===== src/rtl/rp_disk_addr_ctr.sv =====
// rp_disk_addr_ctr: RPxx sector/track/cylinder address registers with carry increment, eop/iae flags and shift-add LBA conversion
module rp_disk_addr_ctr #(
   parameter int DATA_W = 36,
   parameter int SA_W   = 6,
   parameter int TA_W   = 6,
   parameter int TA_OFS = 8,
   parameter int CA_W   = 10,
   parameter int LBA_W  = 24
) (
   input  logic              clk,
   input  logic              rst,
   input  logic              clr,
   input  logic [DATA_W-1:0] data_in,
   input  logic              da_write,
   input  logic              dc_write,
   input  logic [SA_W-1:0]   last_sector,
   input  logic [TA_W-1:0]   last_track,
   input  logic [CA_W-1:0]   last_cyl,
   input  logic              inc_sector,
   input  logic              lba_start,
   output logic [15:0]       da,
   output logic [15:0]       dc,
   output logic              iae,
   output logic              eop,
   output logic              lba_busy,
   output logic              lba_done,
   output logic [LBA_W-1:0]  lba
);
   localparam int MW = TA_W > SA_W ? TA_W : SA_W;
   localparam int CW = MW > 1 ? $clog2(MW) : 1;
   typedef enum logic [1:0] {IDLE, MUL_T, MUL_S, DONE} lbaStateT;
   lbaStateT state, stateNext;
   logic [SA_W-1:0] sector, secSnap, spSh;
   logic [TA_W-1:0] track, trkSnap, tpSh;
   logic [CA_W-1:0] cyl;
   logic [TA_W:0] tp1;
   logic [SA_W:0] sp1;
   logic [LBA_W-1:0] acc, mcand, accNext, sumT, sumS;
   logic [CW-1:0] cnt;
   logic spTop, lastCnt, mulBit, secWrap, trkWrap, cylWrap;
   // address views, geometry compare and the shift-add step
   always_comb begin
      da = '0;
      da[SA_W-1:0] = sector;
      da[TA_OFS +: TA_W] = track;
      dc = '0;
      dc[CA_W-1:0] = cyl;
      iae = (sector > last_sector) || (track > last_track) || (cyl > last_cyl);
      secWrap = sector == last_sector;
      trkWrap = track == last_track;
      cylWrap = cyl == last_cyl;
      tp1 = {1'b0, last_track} + (TA_W+1)'(1);
      sp1 = {1'b0, last_sector} + (SA_W+1)'(1);
      lastCnt = cnt == '0;
      mulBit = state == MUL_T ? tpSh[TA_W-1] : spSh[SA_W-1];
      accNext = (acc << 1) + (mulBit ? mcand : '0);
      sumT = accNext + LBA_W'(trkSnap);
      sumS = accNext + LBA_W'(secSnap);
   end
   // address registers: clear, field loads, then the sector->track->cylinder carry chain
   always_ff @(posedge clk or posedge rst) begin
      if (rst) begin
         sector <= '0;
         track <= '0;
         cyl <= '0;
         eop <= 1'b0;
      end else if (clr) begin
         sector <= '0;
         track <= '0;
         cyl <= '0;
         eop <= 1'b0;
      end else if (da_write || dc_write) begin
         if (da_write) begin
            sector <= data_in[SA_W-1:0];
            track <= data_in[TA_OFS +: TA_W];
         end
         if (dc_write) begin
            cyl <= data_in[CA_W-1:0];
            eop <= 1'b0;
         end
      end else if (inc_sector && !iae) begin
         sector <= secWrap ? '0 : sector + SA_W'(1);
         if (secWrap) track <= trkWrap ? '0 : track + TA_W'(1);
         if (secWrap && trkWrap) cyl <= cylWrap ? '0 : cyl + CA_W'(1);
         if (secWrap && trkWrap && cylWrap) eop <= 1'b1;
      end
   end
   // LBA FSM state register
   always_ff @(posedge clk or posedge rst) begin
      if (rst) state <= IDLE;
      else state <= stateNext;
   end
   // LBA FSM next state and status outputs
   always_comb begin
      stateNext = state;
      lba_busy = state == MUL_T || state == MUL_S;
      lba_done = state == DONE;
      if (clr) stateNext = IDLE;
      else if (state == IDLE) stateNext = lba_start ? MUL_T : IDLE;
      else if (state == MUL_T) stateNext = lastCnt ? MUL_S : MUL_T;
      else if (state == MUL_S) stateNext = lastCnt ? DONE : MUL_S;
      else stateNext = IDLE;
   end
   // LBA datapath: snapshot, MSB-first shift-add over (last+1) with its top bit preloaded
   always_ff @(posedge clk or posedge rst) begin
      if (rst) begin
         acc <= '0;
         mcand <= '0;
         tpSh <= '0;
         spSh <= '0;
         spTop <= 1'b0;
         trkSnap <= '0;
         secSnap <= '0;
         cnt <= '0;
         lba <= '0;
      end else if (!clr) begin
         if (state == IDLE && lba_start) begin
            mcand <= LBA_W'(cyl);
            acc <= tp1[TA_W] ? LBA_W'(cyl) : '0;
            tpSh <= tp1[TA_W-1:0];
            spSh <= sp1[SA_W-1:0];
            spTop <= sp1[SA_W];
            trkSnap <= track;
            secSnap <= sector;
            cnt <= CW'(TA_W - 1);
         end else if (state == MUL_T) begin
            tpSh <= tpSh << 1;
            mcand <= lastCnt ? sumT : mcand;
            acc <= lastCnt ? (spTop ? sumT : '0) : accNext;
            cnt <= lastCnt ? CW'(SA_W - 1) : cnt - CW'(1);
         end else if (state == MUL_S) begin
            spSh <= spSh << 1;
            acc <= accNext;
            cnt <= cnt - CW'(1);
            if (lastCnt) lba <= sumS;
         end
      end
   end
endmodule

===== config.mk =====
export PLATFORM = ihp-sg13g2
export DESIGN_NAME = rp_disk_addr_ctr
export DESIGN_NICKNAME = d
export VERILOG_FILES = /design/src/rtl/rp_disk_addr_ctr.sv
export SDC_FILE = /design/constraint.sdc
export NUM_CORES = 1
export LEC_CHECK = 0
export BUFFER_PORTS_ARGS = -buffer_cell sg13g2_buf_2
export CORE_AREA = 22 22 211 214
export CTS_BUF_LIST = sg13g2_buf_16
export CTS_CLUSTER_SIZE = 5
export DETAILED_ROUTE_END_ITERATION = 7
export DIE_AREA = 0 0 233 236
export HOLD_SLACK_MARGIN = 0.1
export PLACE_DENSITY_LB_ADDON = 0.2
export SYNTH_ARGS = -nofsm -noshare
export SYNTH_HDL_FRONTEND = slang
export SYNTH_SLANG_ARGS = --single-unit

===== constraint.sdc =====
create_clock -name clk -period 2.63 [get_ports clk]
set_clock_uncertainty 0.05 [all_clocks]
set_input_delay 0.263 -clock clk [delete_from_list [all_inputs] [get_ports clk]]
set_output_delay 0.263 -clock clk [all_outputs]
set_load 0.02 [all_outputs]

# Yosys cells after proc, flatten, opt, wreduce, memory -nomap -nowiden
# Cells that the tools add are included.
# W data, S select, Z words.
# totals
latchBits,0
input_bits,65
word_cells,116
ram_bits,0
mem_bits_ro,0
mem_count,0
ff_bits,124
# classes
muxes,49
n_reduce_logical,29
n_addsub,9
n_div,0
bitwise,3
shifts,0
mul,0
magnitude_cmp,3
n_eq_ne,9
# op_table
op,count
$mux W23,5
$mux W24,4
$mux W6,16
$mux W10,7
$add A24 B6 Y24,2
$add A24 B24 Y24,1
$reduce_and A3 Y1,5
$reduce_bool A3 Y1,5
$add A6 B1 Y7 const B,2
$add A6 B1 Y6 const B,2
$eq A6 B6 Y1,2
$gt A6 B6 Y1,2
$mux W3,4
$add A10 B1 Y10 const B,1
$eq A10 B10 Y1,1
$gt A10 B10 Y1,1
$mux W2,5
$mux W1,8
$reduce_and A2 Y1,4
$ne A3 B3 Y1 const B,2
$reduce_bool A2 Y1,3
$reduce_and A5 Y1,1
$eq A2 B2 Y1 const B,2
$logic_and A1 B1 Y1,4
other kinds (8),13

# Longest topological paths before layout
# Gate-level depths: netlist (run 1).
# logic_depth
word_depth,9
depth_mapped,21

# Worst setup path before layout (run 1)
# Ideal clock, no wire load.
# synth_path
kind,reg2reg
from,register state[0]
to,register lba[23]
path_stages_with_launch,21
synth_period_minus_slack_ps,2618
path_slack_ps,12
arrival_ps,2441
path_buffers,8
setup_ps,126
path_cell_list,dfrbpq_1 > buf_16 > nor2b_2 > buf_8 > mux2_2 > buf_8 > buf_8 > buf_16 > buf_16 > buf_4 > o21ai_1 > a221oi_1 > a221oi_1 > xor2_1 > and4_1 > and4_1 > buf_2 > nand4_1 > nor3_2 > xnor2_1 > o21ai_1
# synth_between
elab_chain_cells,5
elab_cells_between_ends,11
classes_between,2 x add/sub; 2 x eq/ne; 2 x mux; 2 x bitwise; 3 x reduce/logical
# synth_lines
element,line,text
from (decl),32,"lbaStateT state, stateNext;"
from (signal assigned),91,else state <= stateNext;
$eq A2 B1 Y1,"55, 126",
$mux W1,55,mulBit = state == MUL_T ? tpSh[TA_W-1] : spSh[SA_W-1];
$mux W24,56,accNext = (acc << 1) + (mulBit ? mcand : '0);
$add A24 B24 Y24,56,
$add A24 B6 Y24,58,sumS = accNext + LBA_W'(secSnap);
to (signal assigned),135,if (lastCnt) lba <= sumS;
to (decl),27,output logic [LBA_W-1:0] lba
# Several ways; a longest one is shown, not always the timed one.
# A chain may end at the register's enable or synchronous reset.

# Final worst setup path (run 1)
# layout_path
from,register state[0]
to,register acc[21]
# layout_between
elab_chain_cells,9
elab_cells_between_ends,15
classes_between,2 x add/sub; 2 x eq/ne; 7 x mux; 4 x reduce/logical
# layout_lines
element,line,text
$eq A2 B1 Y1,"55, 126",
$mux W1,55,
$mux W24,56,
$add A24 B24 Y24,56,
$add A24 B6 Y24,57,sumT = accNext + LBA_W'(trkSnap);
$mux W23 (2 in series),129,acc <= lastCnt ? (spTop ? sumT : '0) : accNext;
$mux W23,126,end else if (state == MUL_T) begin
$mux W23,117,if (state == IDLE && lba_start) begin
to (signal assigned),119,acc <= tp1[TA_W] ? LBA_W'(cyl) : '0;
to (signal assigned),129,
to (signal assigned),133,acc <= accNext;
to (decl),38,"logic [LBA_W-1:0] acc, mcand, accNext, sumT, sumS;"
# Several ways; a longest one is shown, not always the timed one. The select of a mux whose other input is x is not followed.

==> metrics.yaml, run 1 <==
hpwl_mm: 36.0
die_area_mm2: 0.0550
synthCells: 1489
ys_types: 37
grt_pass1_vias: 11164
setup_viol: 8
fin_crit_sh: 1.04
wire_per_inst_um: 26.4
clockBufferDepth: 3
cts_inserted_buffers: 49
endpoint_kind: "flip-flop"
grt-ovfl-total: 0
crit_path_cell_trace: "nor2b_2 -> buf_8 -> mux2_2 -> buf_2 -> buf_8 -> buf_1 -> a21oi_2 -> o21ai_1 -> a221oi_1 -> o21ai_1 -> a21o_1 -> nor4_2 -> and4_2 -> nand4_1 -> buf_4 -> o21ai_1 -> a21o_1 -> a22oi_1"
drc_errors: 0
r2r_setup_slack_ns: -0.09
yosysTopAreaCellShare: 0.314
initial_utilization: 0.543
reg2reg_to: "acc[21]$_DFFE_PP0P_"
muxShareOfSynthArea: 0.0255
critical_path_arrival_ns: 2.83
n_antenna_cell: 0
fin_ws_ns: -0.0947
ir_worst_vdd_mv: 11.8
numPortBuffers: 92
power_density_mw_per_mm2: 467
crit_fanout: 8
yosysWarnings: 1
synth_comb_area_leader: "simple AND/OR/NAND/NOR gates"
cts.sinks: 124
drive_above_1_share: 0.137
routed-via-count: 11685
core_area_mm2: 0.0357
slew_headroom: 0.724
worstPathRequired_ns: 2.74
grt_usage: 0.111
fmax_ghz: 0.367
drv_fanout: 1
drtAntennaViolNets: 0
crit_type: "reg2reg"
drtPass1Iterations: 5
synthSimpleGateAreaFrac: 0.270
failed_checks: "fanout limit, setup timing"
cts.clk_slew.worst_paths_ns: 0.02
run_status: "finished, violations left"
rows: 50
antenna_found_initial: 0
grt_max_degree: 17
n_tap_cell: 0
clk_latency_ns: 0.29
fin_setup_tns_ns: -0.326
die_h_um: 236
gp_congestion: 0.544
hold_violations: 0
worstReg2RegStart: "state[0]$_DFF_PP0_"
root_buffer: "buf_16"
finalMaxSlewViolations: 0
area_growth_pct: 22.5
critical-path-max-stage-delay_ns: 0.26
finalPower_mw: 11.1
io_pins: 125
hp-class: "in2reg"
synth-main-ff-cell: "dfrbpq_1"
fp.dieW_um: 233
rsz0062_at_grt: "yes"
synth-xor-area-share: 0.0802
min_from: "data_in[9]"
synth-compound-area-share: 0.217
cp-start-kind: "flip-flop"
viasPerCell: 6.57
r2r_cells: 18
ys_ff_latch: 124
drtIter0Drc: 892
most-common-layout-cells: "buf_1 (242), o21ai_1 (177), nand2_1 (168)"
post-route-util: 0.665
min_to: "track[1]$_DFFE_PP0P_"
routed_wl_mm: 47.0
avgSynthCellArea_um2: 13.0
crit_path_frequent_cell: "o21ai_1"
syn-cell-area_mm2: 0.0194
cts_tree: "built"
leakage_nw: 904
grt_pass1_wl_mm: 72.1
final_common_cell: "buf_1"
cp_slowest_cell: "and4_2"
cap_violations: 0
synth-seq-area-share: 0.314
final_nets: 1842
dp_slack_ns: -0.0782
synthTopCellsByArea: "dfrbpq_1 (31%), o21ai_1 (8.3%), nand2_1 (6.6%)"
synth_top_cell_by_area: "dfrbpq_1"
hold_depth: 3
cts_max_level: 5
finalCriticalPeriod_ns: 2.72
tightest_slew_ns: 0.693
state kept, by name (all words and copies together) (netlist names):
name,count
tpSh,6
spTop,1
track,6
sector,6
mcand,24
state,2
spSh,6
lba,24
cnt,3
cyl,10
eop,1
secSnap,6
acc,23
trkSnap,6
cells by family (layout without fill, tap and decap cells):
group	count (synthesis)	after routing
XOR/XNOR	107	107
AO/OA/AOI/OAI	409	409
buffers and inverters	225	506
AND/OR/NAND/NOR	596	596
multiplexers	27	27
flip-flops	124	124
other	1	10
synth_stat cells, types with 2 or more instances:
cell / instances
nand3_1: 37
nand4_1: 28
or3_1: 10
xor2_1: 33
mux2_2: 2
nor3_1: 39
mux2_1: 25
a22oi_1: 52
a21oi_1: 96
o21ai_1: 177
nand3b_1: 6
nor2_2: 2
inv_1: 65
and4_1: 11
nor2b_2: 3
or4_1: 8
and2_1: 48
nor3_2: 2
nand2b_1: 34
dfrbpq_1: 124
xnor2_1: 74
buf_1: 127
or2_1: 27
nor4_2: 2
a21oi_2: 2
nor2_1: 113
and3_1: 15
buf_2: 18
buf_16: 3
nor4_1: 10
a21o_1: 32
nand2_1: 175
nor2b_1: 26
buf_8: 7
buf_4: 5
a221oi_1: 50
repair_timing:
item,in CTS,in global routing
endpoints found under the setup margin,18,46
hold endpoints to repair,5,0
cloned,0,0
pin swaps,28,49
hold buffers,4,0
setup buffers,22,33
gates resized for setup,11,53
per-layer routing:
layer,vias up,wire length (um),GRT usage
Metal5,-,1,0
Metal4,2,3060,0.00615
Metal3,475,20000,0.169
Metal2,5409,23900,0.284
Metal1,5799,-,-
per-stage QoR:
step | area, um2 | hold WS (ns) | std cells
6_report | 23700 | 0.144 | 1779
3_3_place_gp | 20700 | 0.222 | 1672
5_1_grt | 23700 | 0.113 | 1779
4_1_cts | 23300 | 0.105 | 1751
3_5_place_dp | 20700 | 0.227 | 1672
2_1_floorplan | 19400 | 0.217 | 1498
final cells by class:
cell class | count | area, um2
inverter | 65 | 357
tie | 10 | 72.6
fill | 1819 | 11900
sequential | 124 | 6070
clock inverter | 4 | 21.8
clock buffer | 49 | 2220
timing repair buffer | 388 | 3310
multi-input combinational | 1139 | 11700
power breakdown:
group	total (mW)	internal [mW]	switching [mW]
combinational	4.02	1.66	2.36
clock	3.60	2.70	0.904
sequential	3.45	3.11	0.338
worst max-delay path: cells and delay by family, from the launching register on:
family,cells,cell delay (ns)
flip-flops,1,0.17
buffers and inverters,5,0.51
multiplexers,1,0.21
AND/OR/NAND/NOR,4,0.66
AO/OA/AOI/OAI,8,1.00
worst max-delay path by stage:
stage | start | endpoint | slack (ns) | cells after the start
CTS | state[0]$_DFF_PP0_ | lba[20]$_DFFE_PP0P_ | -0.006 | 18
global route | state[0]$_DFF_PP0_ | lba[21]$_DFFE_PP0P_ | -0.22 | 19
floorplan | state[0]$_DFF_PP0_ | lba[23]$_DFFE_PP0P_ | 0.01 | 20
global placement | state[0]$_DFF_PP0_ | lba[17]$_DFFE_PP0P_ | -0.06 | 17
detailed placement | state[0]$_DFF_PP0_ | lba[17]$_DFFE_PP0P_ | -0.08 | 17
finish | state[0]$_DFF_PP0_ | acc[21]$_DFFE_PP0P_ | -0.09 | 18
No activity file was read; power rests on OpenSTA's default activity.
==> run 2, diff against run 1 <==
--- a/config.mk
+++ b/config.mk
@@ -12,7 +12,7 @@
 export DETAILED_ROUTE_END_ITERATION = 7
 export DIE_AREA = 0 0 233 236
 export HOLD_SLACK_MARGIN = 0.1
-export PLACE_DENSITY_LB_ADDON = 0.2
+export PLACE_DENSITY = 0.82
 export SYNTH_ARGS = -nofsm -noshare
 export SYNTH_HDL_FRONTEND = slang
 export SYNTH_SLANG_ARGS = --single-unit
==> run 2 against run 1 <==
Net effect:
- the run still ends with fanout limit, setup timing unresolved
- hold slack improved by 0.0059 ns
- sequential share of layout area rose by 0.15 points
- combinational power rose by 3%
- utilization fell by 0.18 points
- critical path type unchanged
- critical endpoint unchanged
- largest cell class unchanged
- largest power group unchanged
==> metrics.yaml, run 2 (synthesized netlist as in run 1, its figures left out) <==
multi_input_area_mm2: 0.0116  # -0.19%
critical-path-max-stage-delay_ns: 0.25  # about the same
crit_fanout: 8  # unchanged
drtIter0Drc: 1128  # +26%
drtAntennaViolNets: 0  # unchanged
crit_family: "compound AO/OA/AOI/OAI gates"
gp_congestion: 0.559  # +2.7%
cts_tree: "built"
grt_pass1_wl_mm: 72.7  # +0.91%
cp-start-kind: "flip-flop"
routed-via-count: 12340  # +5.6%
grt-ovfl-total: 0  # unchanged
routed_wl_mm: 49.6  # +5.4%
clk_latency_ns: 0.29  # about the same
cts_max_level: 5  # unchanged
crit_type: "reg2reg"
fin_crit_sh: 1.06  # +0.0280
fp.dieW_um: 233  # unchanged
fill_cells: 1681  # -7.6%
n_tap_cell: 0  # unchanged
die_h_um: 236  # unchanged
final_nets: 1824  # -0.98%
viasPerCell: 7.01  # +6.7%
n_antenna_cell: 0  # unchanged
power_density_mw_per_mm2: 475  # +1.9%
finalCriticalPeriod_ns: 2.80  # +0.0736 ns
worstReg2RegStart: "state[0]$_DFF_PP0_"
cts.clk_slew.worst_paths_ns: 0.02  # about the same
hold_violations: 0  # unchanged
top_regs: "lba: 24 flops, mcand: 24 flops, acc: 23 flops"
crit_start: "state[0]$_DFF_PP0_"
initial_utilization: 0.543  # unchanged
drv_fanout: 1  # unchanged
leakage_nw: 942  # +4.2%
grt_max_degree: 17  # unchanged
most-common-layout-cells: "buf_1 (225), o21ai_1 (177), nand2_1 (171)"
clockBufferDepth: 3  # unchanged
hp-class: "in2reg"
crit_path_cell_trace: "nor2b_2 -> buf_8 -> mux2_2 -> buf_2 -> buf_8 -> buf_16 -> nand2_2 -> a221oi_1 -> buf_1 -> o21ai_1 -> a21o_1 -> a221oi_1 -> xnor2_1 -> and2_1 -> nand4_1 -> buf_4 -> o21ai_1 -> a21o_1 -> a22oi_1"
post-route-util: 0.664  # -0.00183
final_common_cell: "buf_1"
antenna_found_initial: 0  # unchanged
failed_checks: "fanout limit, setup timing"
wire_per_inst_um: 28.1  # +6.5%
grt_pass1_vias: 11007  # -1.4%
cp_slowest_cell: "xnor2_1"
ir_worst_vdd_mv: 6.63  # -44%
rsz0062_at_grt: "yes"
die_area_mm2: 0.0550  # unchanged
worstPathRequired_ns: 2.73  # about the same
finalMaxSlewViolations: 0  # unchanged
worst-path-buf-inv: 6  # +1
drc_errors: 0  # unchanged
grt_usage: 0.112  # +0.000458
cts.sinks: 124  # unchanged
min_from: "data_in[12]"
fin_ws_ns: -0.168  # -0.0736 ns
holdWs_ns: 0.150  # +0.00594 ns
cap_violations: 0  # unchanged
area_growth_pct: 22.1
core_area_mm2: 0.0357  # unchanged
critical_path_arrival_ns: 2.90  # +0.07 ns
numPortBuffers: 92  # unchanged
run_status: "finished, violations left"
slew_headroom: 0.689  # -0.0348
drtPass1Iterations: 5  # unchanged
hpwl_mm: 35.5  # -1.2%
io_pins: 125  # unchanged
rows: 50  # unchanged
tightest_slew_ns: 0.780  # +0.0873 ns
cts_inserted_buffers: 49  # unchanged
dp_slack_ns: -0.123  # -0.0446 ns
drive_above_1_share: 0.144  # +0.00708
regArea_mm2: 0.00609  # +0.30%
root_buffer: "buf_16"
setup_viol: 15  # +7
fmax_ghz: 0.357  # -2.6%
finalPower_mw: 11.2  # +1.6%
endpoint_kind: "flip-flop"
==> run 2: path summary, 6_finish.rpt <==
check | endpoint | slack, ns | cells after the start
worst max-delay path | acc[21]$_DFFE_PP0P_ | -0.17 | 19
worst min-delay path | track[4]$_DFFE_PP0P_ | 0.15 | 3
worst max register to register | acc[21]$_DFFE_PP0P_ | -0.17 | 19
worst min register to register | lba[14]$_DFFE_PP0P_ | 0.23 | 2
max in group asynchronous | acc[17]$_DFFE_PP0P_ | 1.56 | 5
min in group asynchronous | spSh[0]$_DFFE_PP0P_ | 0.18 | 2
==> run 2: layout make-up <==
class,instances,share of cell area
repair buffers,370,0.137
tie cells,10,0.00307
flip-flops and latches,124,0.258
clock buffers,49,0.0939
clock inverters,4,0.000920
inverters,65,0.0156
multi-input cells,1139,0.492
==> run 2: power breakdown <==
group	switching [mW]	total, mW	internal (mW)
Combinational	2.46	4.16	1.70
Sequential	0.353	3.48	3.13
Clock	0.912	3.61	2.70
==> run 2: through the flow <==
stage | cells | setup TNS, ns | area [um2]
global route | 1761 | -4.65 | 23700
floorplan | 1498 | 0 | 19400
detailed placement | 1651 | -0.931 | 20600
CTS | 1721 | 0 | 23000
global placement | 1651 | -0.0318 | 20600
finish | 1761 | -1.33 | 23700
==> run 2: repair_timing <==
item,in CTS,in global routing
gates resized for setup,9,73
endpoints found under the hold margin,1,0
pin swaps,22,64
hold buffers,1,0
setup endpoints to repair,27,42
setup buffers,16,43
==> run 2: layer usage <==
layer,wire length (um),track usage,vias up
Metal1,-,-,5773
Metal2,24200,0.295,5697
Metal3,19800,0.159,854
Metal4,5490,0.00996,16
Metal5,84,0,-
==> run 2: worst min-delay path, stage by stage <==
cell and delay [ns]:
buf_2 0.06, a22oi_1 0.07, o21ai_1 0.05
==> run 3, diff against run 2 <==
==> config.mk (replaced) <==
export PLATFORM = ihp-sg13g2
export DESIGN_NAME = rp_disk_addr_ctr
export DESIGN_NICKNAME = d
export VERILOG_FILES = /design/src/rtl/rp_disk_addr_ctr.sv
export SDC_FILE = /design/constraint.sdc
export NUM_CORES = 1
export LEC_CHECK = 0
export ABC_AREA = 1
export BUFFER_PORTS_ARGS = -buffer_cell sg13g2_buf_2
export CORE_AREA = 25 25 196 199
export CTS_BUF_LIST = sg13g2_buf_16
export CTS_CLUSTER_SIZE = 5
export DETAILED_ROUTE_END_ITERATION = 7
export DIE_AREA = 0 0 221 224
export HOLD_SLACK_MARGIN = 0.1
export PLACE_DENSITY = 0.81
export SYNTH_ARGS = -nofsm -noshare
export SYNTH_HDL_FRONTEND = slang
export SYNTH_SLANG_ARGS = --single-unit
==> run 3 against run 2 <==
Net effect:
- fmax shrank 2.6%
- utilization grew 3.9 points
- sequential share of layout area grew 4.1 points
- largest power group unchanged
- sequential cell count is the same
- synthesized cell count shrank 20%
- non-clock buffer count shrank 7
- largest cell class unchanged
- area after synthesis shrank 22%
- the flow still finishes with violations (fanout limit, setup timing)
- power grew 20%
- die area shrank 10%
- clock power is essentially flat
- hold slack lost 0.0044 ns
==> metrics.yaml, run 3 <==
run_status: "finished, violations left"
failed_checks: "fanout limit, setup timing"
area_growth_pct: 34.1
io_pins: 125  # unchanged
routed_wl_mm: 41.2  # -17%
clk_latency_ns: 0.29  # about the same
cap_violations: 0  # unchanged
drt-metal2-wl_mm: 20.7  # -15%
syn-cell-area_mm2: 0.0152  # -22%
cts_tree: "built"
synth_common_cells: "inv_1 (186), nand2_1 (181), nor2_1 (147), dfrbpq_1 (124), o21ai_1 (97)"
finalCriticalPeriod_ns: 2.87  # +0.0738 ns
drv_fanout: 1  # unchanged
initial_utilization: 0.523  # -0.0198
wl_metal3_mm: 15.7  # -21%
rows: 45  # -10%
die_h_um: 224  # -5.1%
tightest_slew_ns: 0.402  # -0.379 ns
cts.sinks: 124  # unchanged
ys_ff_latch: 124  # unchanged
viasPerCell: 6.35  # -9.4%
grt_max_degree: 17  # unchanged
crit_start: "state[1]$_DFF_PP0_"
hpwl_mm: 27.4  # -23%
fin_setup_tns_ns: -4.03  # -2.70 ns
clockBufferDepth: 3  # unchanged
yosysWarnings: 1  # unchanged
fin_ws_ns: -0.242  # -0.0738 ns
finalPower_mw: 13.5  # +20%
antenna_found_initial: 0  # unchanged
grt_pass1_wl_mm: 62.3  # -14%
slew_headroom: 0.840  # +0.151
final_common_cell: "buf_1"
finalMaxSlewViolations: 0  # unchanged
synth-main-ff-cell: "dfrbpq_1"
drtPass1Iterations: 5  # unchanged
drc_errors: 0  # unchanged
die_area_mm2: 0.0495  # -10%
cp-start-kind: "flip-flop"
power_density_mw_per_mm2: 662  # +39%
top_regs: "lba: 24 flops, mcand: 24 flops, acc: 23 flops"
cts_max_level: 5  # unchanged
drtAntennaViolNets: 0  # unchanged
r2r_cells: 27  # +8
synth-seq-area-share: 0.400  # +0.0868
hold_violations: 0  # unchanged
cts_inserted_buffers: 49  # unchanged
grt-ovfl-total: 0  # unchanged
crit_fanout: 4  # -4
hold_depth: 3  # unchanged
setup_viol: 34  # +19
layout.cells.non_filler: 1572  # -11%
n_antenna_cell: 0  # unchanged
grt_pass1_vias: 9176  # -17%
wire_per_inst_um: 26.2  # -6.8%
core_area_mm2: 0.0290  # -19%
dp_slack_ns: -0.165  # -0.0422 ns
worstReg2RegStart: "state[1]$_DFF_PP0_"
synth_top_cell_by_area: "dfrbpq_1"
most-common-layout-cells: "buf_1 (244), inv_1 (180), nand2_1 (136)"
wl_metal4_mm: 4.80  # -13%
reg2reg_to: "mcand[23]$_DFFE_PP0P_"
hp-class: "in2reg"
dpl.cell_count: 1425  # -14%
yosysMostFrequentCell: "inv_1"
ir_worst_vdd_mv: 18.1  # +170%
cts.clk_slew.worst_paths_ns: 0.02  # about the same
synthCells: 1197  # -20%
drive_above_1_share: 0.184  # +0.0396
root_buffer: "buf_16"
endpoint_kind: "flip-flop"
fp.dieW_um: 221  # -5.2%
synthTopCellsByArea: "dfrbpq_1 (40%), nand2_1 (8.7%), nor2_1 (7.0%)"
numPortBuffers: 92  # unchanged
crit_type: "reg2reg"
routed-via-count: 9985  # -19%
r2r_setup_slack_ns: -0.24  # -0.07 ns
fmax_ghz: 0.348  # -2.6%
drtIter0Drc: 841  # -25%
fin_crit_sh: 1.09  # +0.0281
avgSynthCellArea_um2: 12.7  # -2.6%
ys_types: 32  # -14%
post-route-util: 0.702  # +0.0385
worstPathRequired_ns: 2.75  # +0.02 ns
n_tap_cell: 0  # unchanged
leakage_nw: 719  # -24%
final_nets: 1635  # -10%
yosysTopAreaCellShare: 0.400  # +0.0868
rsz0062_at_grt: "yes"
gp_congestion: 0.546  # -2.2%
worstSetupEndpoint: "mcand[23]$_DFFE_PP0P_"
grt_usage: 0.107  # -0.00448
critical_path_arrival_ns: 3.00  # +0.10 ns
-- run 3: cell type report --
type | instances | area (um2)
Sequential cell | 124 | 6080
Tie cell | 10 | 72.6
Inverter | 191 | 1090
Timing Repair Buffer | 363 | 2920
Multi-Input combinational cell | 831 | 7950
Fill cell | 1272 | 8630
Clock inverter | 4 | 21.8
Clock buffer | 49 | 2220
-- run 3: metrics by stage --
stage | hold slack [ns] | instance area [um2]
final | 0.145 | 20400
after global routing | 0.102 | 20400
after CTS | 0.106 | 20100
after detailed placement | 0.231 | 17000
after global placement | 0.228 | 17000
after floorplan | 0.218 | 15200
-- run 3: how the worst min path moves through the flow --
stage | startpoint | endpoint | slack [ns]
after global placement | lba[14]$_DFFE_PP0P_ | lba[14]$_DFFE_PP0P_ | 0.23
after detailed placement | mcand[6]$_DFFE_PP0P_ | mcand[6]$_DFFE_PP0P_ | 0.23
final | last_sector[5] | spTop$_DFFE_PP0P_ | 0.15
after global routing | last_sector[5] | spTop$_DFFE_PP0P_ | 0.10
after CTS | last_sector[0] | spSh[0]$_DFFE_PP0P_ | 0.11
after floorplan | mcand[6]$_DFFE_PP0P_ | mcand[6]$_DFFE_PP0P_ | 0.22
-- run 3: logic make-up (layout without fill, tap and decap cells) --
logic type / count (synthesis) / count (layout) / synth area share
buffers and inverters: 241 / 607 / 0.0960
other: 1 / 10 / 0.000478
DFF: 124 / 124 / 0.400
AOI/OAI and AO/OA: 264 / 264 / 0.171
and+or+nand+nor: 500 / 500 / 0.268
xor gates and xnor gates: 66 / 66 / 0.0632
muxes: 1 / 1 / 0.00120
-- run 3: repair_timing --
action / 4_1_cts / 5_1_grt
hold buffers: 1 / 2
gates resized for setup: 47 / 63
pin swaps: 56 / 63
endpoints found under the hold margin: 1 / 2
setup endpoints to repair: 24 / 51
setup buffers: 98 / 36
-- run 3: report_power, final --
| part | total, mW | internal, mW | switching, mW |
|---|---|---|---|
| sequential | 3.79 | 3.52 | 0.274 |
| combinational | 6.08 | 2.31 | 3.76 |
| clock | 3.61 | 2.70 | 0.908 |
-- run 3: critical path: stages, from the launching register on --
cell and delay (ns):
dfrbpq_1 0.17, inv_2 0.04, nand3_1 0.12, nand2_2 0.12, nand3_1 0.17, buf_1 0.11
nor2b_1 0.08, nand2_2 0.04, nand3_1 0.09, nand2_2 0.07, nand2_2 0.07, nand2_2 0.04
nand4_1 0.11, buf_1 0.10, nand2b_1 0.06, xor2_1 0.10, inv_1 0.06, nand3_1 0.13
buf_1 0.12, nor4_2 0.15, nand2_1 0.12, nor2_2 0.09, nand2_2 0.08, nor2_2 0.11
nand3_1 0.10, a21oi_1 0.10, nand2_1 0.08, nand2_1 0.04
-- run 3: metal layers --
| metal | vias to the layer above | GRT usage | share of wire |
|---|---|---|---|
| Metal1 | 4727 | - | - |
| Metal2 | 4543 | 0.279 | 0.50 |
| Metal3 | 708 | 0.147 | 0.38 |
| Metal4 | 7 | 0.0168 | 0.12 |
| Metal5 | - | 0 | 0.0022 |
